### src/rtl/main_ctrl_fsm.sv
// -----------------------------------------------------------------------------
// main_ctrl_fsm
// Multicycle MIPS main controller. A Moore machine that walks one instruction
// through FETCH / DECODE / execute / memory / writeback, driving the datapath
// mux selects, write enables and the ALUOp code for the ALU decoder.
//
// Ports
//   clk       in   rising-edge clock
//   reset     in   synchronous, active-high
//   Op        in   opcode IR[31:26], sampled only when leaving DECODE
//   Zero      in   ALU zero flag, qualifies PCEn in BRANCH
//   IorD      out  memory address select (0=PC, 1=ALUOut)
//   ALUSrcA   out  ALU A select (0=PC, 1=reg A)
//   ALUSrcB   out  ALU B select (00=B, 01=4, 10=SignImm, 11=SignImm<<2)
//   ALUOp     out  ALU decoder code (00 add, 01 sub, 10 funct)
//   PCSrc     out  next-PC select (00=ALUResult, 01=ALUOut, 10=jump)
//   RegDst    out  destination register (0=rt, 1=rd)
//   MemtoReg  out  writeback data (0=ALUOut, 1=memory data)
//   IRWrite, PCWrite, RegWrite, MemWrite, Branch   out  enables
//   PCEn      out  PCWrite | (Branch & Zero)
//   Illegal   out  unsupported opcode seen in DECODE
// -----------------------------------------------------------------------------
module main_ctrl_fsm (
  input  logic       clk,
  input  logic       reset,
  input  logic [5:0] Op,
  input  logic       Zero,
  output logic       IorD,
  output logic       ALUSrcA,
  output logic [1:0] ALUSrcB,
  output logic [1:0] ALUOp,
  output logic [1:0] PCSrc,
  output logic       RegDst,
  output logic       MemtoReg,
  output logic       IRWrite,
  output logic       PCWrite,
  output logic       RegWrite,
  output logic       MemWrite,
  output logic       Branch,
  output logic       PCEn,
  output logic       Illegal
);

  localparam logic [5:0] OP_LW   = 6'b100011;
  localparam logic [5:0] OP_SW   = 6'b101011;
  localparam logic [5:0] OP_RTYP = 6'b000000;
  localparam logic [5:0] OP_BEQ  = 6'b000100;
  localparam logic [5:0] OP_ADDI = 6'b001000;
  localparam logic [5:0] OP_J    = 6'b000010;

  typedef enum logic [3:0] {
    S_FETCH   = 4'd0,
    S_DECODE  = 4'd1,
    S_MEMADR  = 4'd2,
    S_MEMRD   = 4'd3,
    S_MEMWB   = 4'd4,
    S_MEMWR   = 4'd5,
    S_EXECUTE = 4'd6,
    S_ALUWB   = 4'd7,
    S_BRANCH  = 4'd8,
    S_ADDIEX  = 4'd9,
    S_ADDIWB  = 4'd10,
    S_JUMP    = 4'd11
  } state_t;

  typedef struct packed {
    logic       iord;
    logic       alusrca;
    logic [1:0] alusrcb;
    logic [1:0] aluop;
    logic [1:0] pcsrc;
    logic       regdst;
    logic       memtoreg;
    logic       irwrite;
    logic       pcwrite;
    logic       regwrite;
    logic       memwrite;
    logic       branch;
  } ctrl_t;

  // Control word for each state; anything not set stays 0.
  function automatic ctrl_t state_ctrl(input state_t s);
    ctrl_t c;
    c = '0;
    case (s)
      S_FETCH:   begin c.alusrcb = 2'b01; c.irwrite = 1'b1; c.pcwrite = 1'b1; end
      S_DECODE:  c.alusrcb = 2'b11;
      S_MEMADR,
      S_ADDIEX:  begin c.alusrca = 1'b1; c.alusrcb = 2'b10; end
      S_MEMRD:   c.iord = 1'b1;
      S_MEMWB:   begin c.memtoreg = 1'b1; c.regwrite = 1'b1; end
      S_MEMWR:   begin c.iord = 1'b1; c.memwrite = 1'b1; end
      S_EXECUTE: begin c.alusrca = 1'b1; c.aluop = 2'b10; end
      S_ALUWB:   begin c.regdst = 1'b1; c.regwrite = 1'b1; end
      S_BRANCH:  begin
        c.alusrca = 1'b1; c.aluop = 2'b01; c.pcsrc = 2'b01; c.branch = 1'b1;
      end
      S_ADDIWB:  c.regwrite = 1'b1;
      S_JUMP:    begin c.pcsrc = 2'b10; c.pcwrite = 1'b1; end
      default:   c = '0;
    endcase
    return c;
  endfunction

  // lw/sw share MEMADR; the sw/lw choice is remembered from DECODE so that
  // Op is only ever looked at on the DECODE exit edge.
  function automatic state_t next_state(input state_t s, input logic [5:0] op,
                                        input logic is_sw);
    state_t n;
    n = S_FETCH;
    case (s)
      S_FETCH:   n = S_DECODE;
      S_DECODE:
        case (op)
          OP_LW, OP_SW: n = S_MEMADR;
          OP_RTYP:      n = S_EXECUTE;
          OP_BEQ:       n = S_BRANCH;
          OP_ADDI:      n = S_ADDIEX;
          OP_J:         n = S_JUMP;
          default:      n = S_FETCH;
        endcase
      S_MEMADR:  n = is_sw ? S_MEMWR : S_MEMRD;
      S_MEMRD:   n = S_MEMWB;
      S_EXECUTE: n = S_ALUWB;
      S_ADDIEX:  n = S_ADDIWB;
      default:   n = S_FETCH;
    endcase
    return n;
  endfunction

  state_t r_state;
  ctrl_t  r_ctrl;
  logic   r_is_sw;
  logic   r_in_decode;
  state_t w_next;
  logic   w_legal_op;
  logic   w_run;

  assign w_next     = next_state(r_state, Op, r_is_sw);
  assign w_legal_op = (Op == OP_LW) || (Op == OP_SW) || (Op == OP_RTYP) ||
                      (Op == OP_BEQ) || (Op == OP_ADDI) || (Op == OP_J);

  // NOTE: state and registered outputs use <= so every register in this block
  // samples the pre-edge values; a blocking = would leak the new state into the
  // output decode within the same edge.
  always_ff @(posedge clk) begin
    if (reset) begin
      r_state     <= S_FETCH;
      r_ctrl      <= state_ctrl(S_FETCH);
      r_is_sw     <= 1'b0;
      r_in_decode <= 1'b0;
    end else begin
      r_state     <= w_next;
      r_ctrl      <= state_ctrl(w_next);
      r_in_decode <= (w_next == S_DECODE);
      if (r_state == S_DECODE) r_is_sw <= (Op == OP_SW);
    end
  end

  // NOTE: enables are gated by reset combinationally so they are 0 for the
  // whole reset cycle, including the very first one before any edge has
  // loaded the registers.
  assign w_run = ~reset;

  assign IorD     = r_ctrl.iord;
  assign ALUSrcA  = r_ctrl.alusrca;
  assign ALUSrcB  = r_ctrl.alusrcb;
  assign ALUOp    = r_ctrl.aluop;
  assign PCSrc    = r_ctrl.pcsrc;
  assign RegDst   = r_ctrl.regdst;
  assign MemtoReg = r_ctrl.memtoreg;
  assign IRWrite  = w_run & r_ctrl.irwrite;
  assign PCWrite  = w_run & r_ctrl.pcwrite;
  assign RegWrite = w_run & r_ctrl.regwrite;
  assign MemWrite = w_run & r_ctrl.memwrite;
  assign Branch   = w_run & r_ctrl.branch;
  assign PCEn     = w_run & (r_ctrl.pcwrite | (r_ctrl.branch & Zero));
  assign Illegal  = w_run & r_in_decode & ~w_legal_op;

endmodule

### config.mk
export PLATFORM = ihp-sg13g2
export DESIGN_NAME = main_ctrl_fsm
export DESIGN_NICKNAME = d
export VERILOG_FILES = /design/src/rtl/main_ctrl_fsm.sv
export SDC_FILE = /design/constraint.sdc
export NUM_CORES = 1
export LEC_CHECK = 0
export BUFFER_PORTS_ARGS = -buffer_cell sg13g2_buf_2
export CAP_MARGIN = 20
export CORE_ASPECT_RATIO = 1.5
export CORE_MARGIN = 25
export CORE_UTILIZATION = 30
export DETAILED_ROUTE_END_ITERATION = 6
export PLACE_DENSITY = 0.5
export SLEW_MARGIN = 40
export SYNTH_ARGS = -nofsm -noshare
export SYNTH_HDL_FRONTEND = slang
export SYNTH_SLANG_ARGS = --single-unit
### constraint.sdc
create_clock -name clk -period 1 [get_ports clk]
set_input_delay 0.15 -clock clk [delete_from_list [all_inputs] [get_ports clk]]
set_output_delay 0.15 -clock clk [all_outputs]
set_load 0.05 [all_outputs]
* Yosys cells after proc, flatten, opt, wreduce, memory -nomap -nowiden
Index checks and enable logic that the tools add are counted.
** Word-level totals
- Register bits :: 21
- Bits of input ports :: 9
** Operators by class
- Equal/unequal tests :: 21
- Muxes and demuxes :: 15
- Bitwise gates (word level) :: 12
- Reduce and logical (&&, ||, !) cells :: 14
** Operators with widths (number)
- $pmux W4 S6 :: 1
- $eq A4 B3 Y1 const B :: 5
- $eq A4 B4 Y1 const B :: 5
- $pmux W4 S5 :: 1
- $eq A4 B2 Y1 const B :: 4
- $eq A6 B6 Y1 const B :: 2
- $and A1 B1 Y1 :: 9
- $mux W1 :: 9
- $eq A4 B1 Y1 const B :: 2
- $logic_not A4 Y1 :: 2
- $pmux W2 S2 :: 2
- $reduce_or A2 Y1 :: 4
- $eq A6 B2 Y1 const B :: 1
- $eq A6 B3 Y1 const B :: 1
- $eq A6 B4 Y1 const B :: 1
- $logic_not A6 Y1 :: 1
- $pmux W2 S3 :: 1
- $logic_or A1 B1 Y1 :: 5
- $reduce_or A4 Y1 :: 1
- $mux W3 :: 1
- $reduce_or A3 Y1 :: 1
- $not A1 Y1 :: 2
- $or A1 B1 Y1 :: 1

* Logic depth before layout (Yosys ltp)
Gate-level depths: netlist of the first run.
- Depth after elaboration :: 8
- Mapped depth :: 7

* Least setup slack after synthesis of the first run
Ideal clock, no wire load.
- Kind :: input-to-output
- Start :: input port reset
- End :: output port PCEn
- Data arrival time :: 913 ps
- Required time :: 850 ps
- Setup slack :: -63 ps
- Stages on the path :: 3
- Buffers on the path :: 1
- Cells stage by stage :: buf_4 > nor2b_1 > a21o_1
** Between the ends
- Longest elaborated chain between the ends :: 2
** Ends and longest elaborated chain
- start: declaration :: line 25 : input logic reset,
- $not A1 Y1 :: line 163 : assign w_run = ~reset;
- $and A1 B1 Y1 :: line 177 : assign PCEn = w_run & (r_ctrl.pcwrite | (r_ctrl.branch & Zero));
- end: declaration :: line 40 : output logic PCEn,
No other way between the ends.

* Worst setup path in the final report of the first run
- Start :: register r_state[2]
- End :: register r_ctrl[3] (netlist bit)
** Between the ends
- Longest elaborated chain between the ends :: 5
** Ends and longest elaborated chain
- start: declaration :: line 131 : state_t r_state;
- start signal: assignment :: line 153 : r_state <= w_next;
- $eq A4 B4 Y1, or another cell as far along :: line 111 : case (s)
- $pmux W4 S6 (*) :: line 111
- $eq A4 B4 Y1 or $logic_not A4 Y1 (tied branches) :: line 85 : case (s)
- $reduce_or A2 Y1 (no line) (*)
- $mux W1 (*) :: line 85
- end signal: assignment :: line 149 : r_ctrl <= state_ctrl(S_FETCH);
- end signal: assignment :: line 154 : r_ctrl <= state_ctrl(w_next);
- end: declaration :: line 132 : ctrl_t r_ctrl;
Mark *: on every way between the ends. The rest lies on a longest branch, timed or not.
A chain may end at the register's enable or synchronous reset.

==> impl_metrics.csv, run 1 <==
group,metric,value,unit
drt,drtIter0Drc,77,
grt,grt_pass1_vias,1067,
grt,grt_usage,3.44,%
critical_path,r2r-start,"r_state[2]",
synthesis,ys_top_cells_by_area,"dfrbpq_1 48%, buf_8 4.4%, a21o_1 4.2%",
drt,drc,0,
grt,grt_pass1_wl,6760,um
floorplanning,rows,26,
grt,metal4_usage,0,%
timing,setup_ws,-0.0427,ns
floorplanning,die-area,18200,sq um
synthesis,synth_top_area_share,48.2,%
critical_path,crit_fanout,6,
min_path,holdPathStages,3,
final_layout,synthToLayoutAreaGrowth,36.8,%
critical_path,crit_path_start_kind,"flop",
critical_path,r2r_cells,7,
timing,drv_fanout,0,
place,gp_congestion,0.493,
clocking,cts_hold_buffers,0,
grt,overflow,0,
final_layout,antenna_cells,0,
timing,maxSlewViolCount,0,
drt,first_pass_iters,4,
min_path,hp-start,"reset",
final_layout,fin_util,43.6,%
synthesis,seq_area_frac_synth,48.2,%
drt,wl_per_cell,20.9,um
outcome,status,"finished with violations",
power_and_ir_drop,power_leakage,245,nW
floorplanning,fp.dieW,119,um
critical_path,r2r-end,"r_ctrl[3]",
run,drv_cap,0,
timing,tightest_slew,0.168,ns
synthesis,ys_types,34,
drt,wl_metal4,124,um
clocking,clk_root_buffer_cell,"buf_4",
timing,fmax,959,MHz
floorplanning,taps,0,
drt,vias_per_cell,4.92,
critical_path,cp.arrival,1.11,ns
final_layout,drive_above_1_share,28.2,%
floorplanning,num_io_pins,26,
timing,finClkSkew,0.00677,ns
synthesis,yosys.area.top_type,"dfrbpq_1",
place,dp_hpwl,3610,um
synthesis,synth-seq-cells,21,
critical_path,critPathRequiredTime,1.07,ns
final_layout,stdcell_area,2920,sq um
synthesis,yosysWarnings,1,
drt,metal2_length,2910,um
clocking,path_clk_slew,0.05,ns
place,io_buffers,25,
clocking,clk_latency,0.19,ns
drt,vias,1083,
grt,grt_max_degree,9,
min_path,hp-class,"primary input to flop",
clocking,tritoncts,"done",
critical_path,ff2ff_setup_slack,-0.04,ns
clocking,htreeDepth,2,
timing,finalHoldViolCount,0,
drt,wl,4600,um
grt,antenna_found_initial,0,
grt,globalRoute.busiestLayer,"Metal2",
place,place_area,2670,sq um
floorplanning,start_util,31.9,%
synthesis,syn-cell-area,2140,sq um
timing,rsz0062_at_grt,"true",
outcome,failed_checks,"negative setup slack",
grt,use_metal2,10.0,%
floorplanning,die_y,153,um
power_and_ir_drop,peakVddDrop,3.68,mV
timing,finalCriticalPeriod,1.04,ns
synthesis,synthCells,129,
drt,antenna_left,0,
drt,dr_wl_metal3,1560,um
critical_path,criticalPathCategory,"flop to flop",
synthesis,synth_common_cells,"21 x dfrbpq_1, 11 x nor2_1, 8 x a21oi_1, 8 x buf_1, 8 x o21ai_1",
clocking,cts_sinks,21,
timing,setup_violations,8,
synthesis,synth_ff_type,"dfrbpq_1",
clocking,clk_path_buf_depth,2,
floorplanning,coreArea,6700,sq um
synthesis,synth.most_common_cell,"dfrbpq_1",
final_layout,fin_nets,228,
timing,fin_crit_sh,104,%
timing,slew_headroom,93.3,%
critical_path,end_kind,"flop",
clocking,cts_inserted_buffers,5,
min_path,min_to,"ALUSrcB[1]",
synthesis,syn_avg_cell_area,16.6,sq um
grt,grtUsagemetal3,4.40,%
power_and_ir_drop,power_density,605,nW/um^2
==> worst max-delay path by stage <==
stage | slack (ns) | cells past startpoint | startpoint | to
after floorplan | 0.008 | 6 | r_state[0] | ALUSrcB[0]
after global placement | -0.15 | 7 | Op[4] | r_ctrl[3]
after detailed placement | -0.19 | 7 | Op[4] | r_ctrl[3]
after CTS | -0.009 | 6 | r_state[1] | ALUSrcB[1]
after global routing | -0.12 | 8 | r_state[2] | r_ctrl[4]
final | -0.04 | 7 | r_state[2] | r_ctrl[3]
==> cells by family after synthesis <==
group	count (synthesis)	synth area share, %
mux	1	0.935
other cells	1	0.340
xor+xnor	3	2.04
flops	21	48.2
simple gates	55	25.0
buf+inv	21	10.0
compound gates	27	13.5
==> metal layers <==
metal	up-vias	share of wire, %
Metal1	613	-
Metal2	446	63
Metal3	24	34
Metal4	0	2.7
Metal5	-	0
==> state kept, by name (all words and copies together), names as in the netlist <==
| name | flops |
|---|---|
| IorD | 1 |
| r_ctrl | 5 |
| ALUSrcB | 2 |
| r_in_decode | 1 |
| MemtoReg | 1 |
| PCSrc | 2 |
| ALUSrcA | 1 |
| ALUOp | 2 |
| r_state | 4 |
| RegDst | 1 |
| r_is_sw | 1 |
==> report_power, final <==
part	switching (W)	internal, W
registers	0.00000734	0.00115
clock network	0.000190	0.000193
logic	0.000133	0.0000921
total	0.000330	0.00144
==> placed cells by master (no fill, tap or decap), types with 5 or more instances in the layout <==
cell type / Yosys / final
buf_2: 0 / 28
buf_1: 8 / 46
tiehi: 1 / 21
o21ai_1: 8 / 8
a21o_1: 7 / 7
a21oi_1: 8 / 8
nor2_1: 11 / 8
dfrbpq_1: 21 / 17
inv_1: 6 / 8
buf_4: 1 / 5
==> final cells by class <==
| class | instances | area (sq um) |
|---|---|---|
| fill | 440 | 3780 |
| sequential | 21 | 1040 |
| multi-input combinational | 86 | 960 |
| timing repair buffer | 76 | 635 |
| tie | 21 | 152 |
| clock buffer | 5 | 72.6 |
| inverter | 8 | 49.0 |
| clock inverter | 3 | 16.3 |
==> metrics by stage <==
| step | setup slack [ns] | setup TNS (ns) | hold slack (ns) | std cells | power, W |
|---|---|---|---|---|---|
| floorplan | 0.00766 | 0 | 0.264 | 149 | 0.00130 |
| global placement | -0.147 | -1.18 | 0.360 | 203 | 0.00138 |
| detailed placement | -0.188 | -1.46 | 0.364 | 203 | 0.00138 |
| CTS | -0.00925 | -0.0186 | 0.226 | 216 | 0.00178 |
| global route | -0.117 | -0.949 | 0.243 | 220 | 0.00184 |
| finish | -0.0427 | -0.238 | 0.231 | 220 | 0.00177 |
==> worst max-delay path: stages, from the launching register on <==
cell and delay, ns:
dfrbpq_2 0.20, buf_8 0.08, buf_1 0.09, nor2_2 0.05, a221oi_1 0.14, buf_2 0.13, and2_2 0.13, a21o_1 0.11
==> timing repair <==
action | CTS | global route
setup buffers | 5 | 4
resized for setup | 9 | 10
pin swaps | 4 | 4
setup endpoints to repair | 11 | 11
(Power assumes the default switching activity.)
==> inputs of run 2 (changes only) <==
BUFFER_PORTS_ARGS = not set   (was -buffer_cell sg13g2_buf_2)
CAP_MARGIN = 0   (was 20)
DONT_BUFFER_PORTS = 1   (was not set)
GPL_ROUTABILITY_DRIVEN = 0   (was not set)
PLACE_DENSITY = 0.45   (was 0.5)
==> impl_metrics.csv, run 2 (same netlist as run 1, synthesis figures left out) <==
group,metric,value,unit
outcome,status,"finished with violations",
outcome,failed_checks,"negative setup slack",
final_layout,final_common_cell,"buf_1",
timing,finalHoldViolCount,0,
final_layout,largest_register_ff_count,5,
grt,grt_pass1_vias,910,
grt,overflow,0,
timing,rsz0062_at_grt,"true",
place,pre_cts_ws,-0.0311,ns
critical_path,worst_path_max_delay_cell,"a221oi_1",
min_path,hp-class,"primary input to flop",
grt,antenna_found_initial,0,
drt,dr_wl_metal3,1590,um
timing,tightest_slew,0.241,ns
critical_path,cp.arrival,1.08,ns
clocking,cts_hold_buffers,0,
clocking,clk_path_buf_depth,2,
timing,finalCriticalPeriod,1.02,ns
drt,vias_per_cell,5.40,
timing,setup_ws,-0.0229,ns
min_path,holdPathStages,1,
critical_path,criticalPathCategory,"flop to flop",
final_layout,drive_above_1_share,19.8,%
final_layout,antenna_cells,0,
floorplanning,rows,26,
drt,antenna_left,0,
power_and_ir_drop,power_switching,0.000300,W
power_and_ir_drop,seqPwrFrac,68.4,%
critical_path,r2r-start,"r_state[2]",
critical_path,r2r_cells,7,
power_and_ir_drop,swShare,17.5,%
drt,dr.max_layer_used,"Metal4",
floorplanning,die-area,18200,sq um
clocking,clk_root_buffer_cell,"buf_4",
timing,maxSlewViolCount,0,
final_layout,most-common-layout-cells,"31 x buf_1, 21 x tiehi, 17 x dfrbpq_1",
clocking,tritoncts,"done",
final_layout,stdcell_area,2590,sq um
place,place_area,2390,sq um
power_and_ir_drop,power_leakage,261,nW
critical_path,max_stage_delay,0.20,ns
floorplanning,coreArea,6700,sq um
floorplanning,start_util,31.9,%
drt,wl,4080,um
clocking,htreeDepth,2,
min_path,min_to,"r_is_sw",
timing,fmax,978,MHz
run,drv_cap,0,
final_layout,regMostFlops,"r_ctrl",
clocking,path_clk_slew,0.04,ns
timing,fin_crit_sh,102,%
drt,drtIter0Drc,44,
drt,wl_per_cell,22.4,um
critical_path,end_kind,"flop",
drt,wl_metal4,134,um
grt,grt_pass1_wl,6150,um
final_layout,fin_util,38.6,%
timing,drv_fanout,0,
floorplanning,die_y,153,um
critical_path,critPathRequiredTime,1.06,ns
drt,drc,0,
floorplanning,fp.dieW,119,um
final_layout,synthToLayoutAreaGrowth,21.1,%
critical_path,crit_path_start_kind,"flop",
clocking,cts_inserted_buffers,5,
timing,setup_tns,-0.0515,ns
timing,finClkSkew,0.00404,ns
final_layout,reg_top3,"r_ctrl: 5 flops, r_state: 4 flops",
power_and_ir_drop,peakVddDrop,2.78,mV
timing,setup_violations,3,
critical_path,r2r-end,"r_ctrl[4]",
grt,grt_usage,3.25,%
power_and_ir_drop,p_comb_share,9.5,%
power_and_ir_drop,power_density,664,nW/um^2
power_and_ir_drop,p_clk_share,22.1,%
clocking,clk_latency,0.19,ns
timing,slew_headroom,90.4,%
clocking,cts_sinks,21,
drt,first_pass_iters,4,
min_path,hp-start,"reset",
power_and_ir_drop,internal-power,0.00142,W
critical_path,crit_chain,"buf_8 > o21ai_1 > a21oi_2 > a221oi_1 > buf_1 > nor2_2 > nor3_2",
floorplanning,taps,0,
critical_path,crit_fanout,6,
floorplanning,num_io_pins,26,
final_layout,fin_nets,190,
place,io_buffers,0,
grt,grt_max_degree,19,
place,dp_hpwl,3340,um
drt,vias,982,
drt,metal2_length,2360,um
power_and_ir_drop,power,0.00172,W
critical_path,ff2ff_setup_slack,-0.02,ns
-- run 2: cell types whose count changed in the layout (fill, tap and decap cells not counted), moves of 2 or more --
cell and change:
nor3_1 +2, buf_1 -15, nor3_2 -2, buf_2 -23
-- run 2: layout make-up --
cell class | count | area [sq um]
clock buffers | 5 | 72.6
clock inverters | 3 | 16.3
fillers | 456 | 4110
inverters | 8 | 52.6
multi-input cells | 86 | 938
flip-flops and latches | 21 | 1040
tie cells | 21 | 152
repair buffers | 38 | 318
-- run 2: worst max-delay path, delay by kind of cell (launching register included) --
kind / cells / cell delay, ns
AOI/OAI and AO/OA: 3 / 0.39
buffers and inverters: 2 / 0.20
DFF: 1 / 0.19
and+or+nand+nor: 2 / 0.12
-- run 2: worst max path at each step --
| stage | from | endpoint | slack [ns] |
|---|---|---|---|
| floorplan | r_state[0] | ALUSrcB[0] | 0.008 |
| global placement | r_state[2] | ALUSrcB[1] | -0.03 |
| detailed placement | r_state[0] | r_ctrl[4] | -0.03 |
| CTS | r_state[2] | r_ctrl[4] | -0.006 |
| global route | r_state[2] | r_ctrl[4] | -0.10 |
| finish | r_state[2] | r_ctrl[4] | -0.02 |
-- run 2: layer usage --
metal,track usage (%),up-vias
Metal1,-,537
Metal2,8.94,425
Metal3,4.56,20
Metal4,0,0
Metal5,0,-
-- run 2: timing repair --
action | in CTS | in global routing
setup buffers | 5 | 1
pin swaps | 5 | 2
setup endpoints to repair | 8 | 10
gates resized for setup | 10 | 3
-- run 2: through the flow --
stage                     hold WS [ns]  std cells
after global routing            0.0179        182
after detailed placement         0.227        168
after global placement           0.226        168
final                           0.0117        182
after CTS                       0.0147        181
after floorplan                  0.264        149
-- run 2: power groups by stage --
stage | Combinational (W) | Sequential, W | Clock (W)
final | 0.000163 | 0.00117 | 0.000379
after floorplan | 0.000135 | 0.00117 | 0
after global routing | 0.000179 | 0.00118 | 0.000428
after global placement | 0.000149 | 0.00119 | 0
after CTS | 0.000160 | 0.00118 | 0.000395
after detailed placement | 0.000149 | 0.00119 | 0
==> inputs of run 3 (changes only) <==
PLACE_DENSITY = 0.43   (was 0.45)
clock period = 1.1 ns   (was 1 ns; I/O delays follow)
==> impl_metrics.csv, run 3 (same netlist as run 1, synthesis figures left out) <==
group,metric,value,unit
place,dp_hpwl,3210,um
final_layout,largest_register_ff_count,5,
run,drv_cap,0,
critical_path,crit_start,"r_state[1]",
critical_path,crit_chain,"nand2b_2 > nor2_1 > a221oi_1 > buf_2 > or2_1 > inv_2 > nor3_2",
drt,wl,4100,um
grt,overflow,0,
floorplanning,rows,26,
timing,setup_tns,0,ns
timing,slew_headroom,91.1,%
critical_path,r2r-end,"r_ctrl[4]",
timing,finalHoldViolCount,0,
floorplanning,fp.dieW,119,um
drt,antenna_left,0,
final_layout,layoutNonFillerInstCount,169,
drt,vias,934,
outcome,status,"finished, final reports clean",
min_path,hp-class,"primary input to flop",
clocking,clk_path_buf_depth,2,
final_layout,regMostFlops,"r_ctrl",
drt,wl_per_cell,24.3,um
power_and_ir_drop,power_density,637,nW/um^2
timing,fin_crit_sh,95.2,%
place,pre_cts_ws,-0.0179,ns
critical_path,worst_path_max_delay_cell,"dfrbpq_2",
drt,first_pass_iters,4,
floorplanning,die_y,153,um
critical_path,end_kind,"flop",
critical_path,ff2ff_setup_slack,0.05,ns
critical_path,cp.arrival,1.11,ns
grt,grt_pass1_vias,921,
critical_path,crit_fanout,8,
final_layout,synthToLayoutAreaGrowth,14.2,%
timing,tightest_slew,0.224,ns
drt,drtIter0Drc,42,
grt,grt_pass1_wl,6040,um
timing,finalCriticalPeriod,1.05,ns
clocking,htreeDepth,2,
critical_path,max_stage_delay,0.23,ns
clocking,cts_inserted_buffers,5,
clocking,cts_sinks,21,
final_layout,reg_top3,"r_ctrl: 5 flops, r_state: 4 flops",
critical_path,criticalPathCategory,"flop to flop",
timing,drv_fanout,0,
final_layout,most-common-layout-cells,"22 x buf_1, 21 x tiehi, 18 x dfrbpq_1, 11 x nor2_1, 9 x inv_1",
floorplanning,taps,0,
power_and_ir_drop,power_leakage,271,nW
clocking,path_clk_slew,0.05,ns
place,io_buffers,0,
floorplanning,start_util,31.9,%
floorplanning,coreArea,6700,sq um
critical_path,r2r-start,"r_state[1]",
clocking,tritoncts,"done",
power_and_ir_drop,peakVddDrop,4.14,mV
drt,drc,0,
critical_path,critPathRequiredTime,1.16,ns
timing,setup_ws,0.0525,ns
grt,grt_usage,3.16,%
floorplanning,die-area,18200,sq um
clocking,clk_root_buffer_cell,"buf_4",
place,place_inst,155,
floorplanning,num_io_pins,26,
timing,finClkSkew,0.00436,ns
grt,antenna_found_initial,0,
final_layout,final_common_cell,"buf_1",
timing,setup_violations,0,
timing,rsz0062_at_grt,"true",
final_layout,antenna_cells,0,
clocking,clk_latency,0.19,ns
timing,maxSlewViolCount,0,
grt,grt_max_degree,19,
timing,fmax,955,MHz
drt,vias_per_cell,5.53,
critical_path,r2r_cells,7,
final_layout,fin_nets,177,
critical_path,endpoint,"r_ctrl[4]",
critical_path,crit_path_start_kind,"flop",
final_layout,drive_above_1_share,14.2,%
-- run 3: cell types whose count changed in the layout (fill, tap and decap cells not counted), sizes merged --
cell	previous run	this run
buf	43	30
-- run 3: how the worst min path moves through the flow --
stage | startpoint | to | slack, ns | cells after the start
floorplan | r_is_sw | r_ctrl[1] | 0.28 | 1
global placement | reset | r_ctrl[2] | 0.24 | 1
detailed placement | reset | r_ctrl[2] | 0.24 | 1
CTS | reset | r_state[0] | 0.03 | 1
global route | reset | r_is_sw | 0.03 | 1
finish | reset | r_is_sw | 0.03 | 1
-- run 3: final cells by class --
cell class,count,area (sq um)
flip-flops and latches,21,1030
clock buffers,5,72.6
fillers,453,4260
multi-input cells,86,911
tie cells,21,152
clock inverters,3,16.3
inverters,8,50.8
repair buffers,25,201
-- run 3: metal layers --
layer | up-vias | routed length (um) | GRT usage [%] | share of wire, %
Metal1 | 511 | - | - | -
Metal2 | 400 | 2320 | 8.23 | 57
Metal3 | 23 | 1620 | 4.73 | 39
Metal4 | 0 | 156 | 0.0762 | 3.8
Metal5 | - | 0 | 0 | 0
-- run 3: what timing repair did --
action / CTS / global route
hold buffers: 0 / 0
setup endpoints to repair: 6 / 9
gates cloned: 0 / 0
gates resized for setup: 2 / 6
pin swaps: 2 / 3
setup buffers: 2 / 4
-- run 3: per-stage QoR --
stage               util, %  hold WS (ns)  area [sq um]  total power (W)
floorplan                 -         0.276          2280          0.00118
global placement       33.9         0.244          2270          0.00121
detailed placement     33.9         0.237          2270          0.00121
CTS                    35.5        0.0316          2380          0.00156
global route           36.4        0.0297          2440          0.00162
finish                 36.4        0.0290          2440          0.00155
-- run 3: report_power, final --
group,total (W),internal [W],switching [W]
Clock,0.000350,0.000176,0.000174
Combinational,0.000135,0.0000536,0.0000811
Sequential,0.00107,0.00105,0.0000208
-- run 3: worst max-delay path, delay by kind of cell, from the launching register on --
family / cells / cell delay, ns
AOI/OAI and AO/OA: 1 / 0.17
DFF: 1 / 0.23
and+or+nand+nor: 4 / 0.33
buffers and inverters: 2 / 0.19
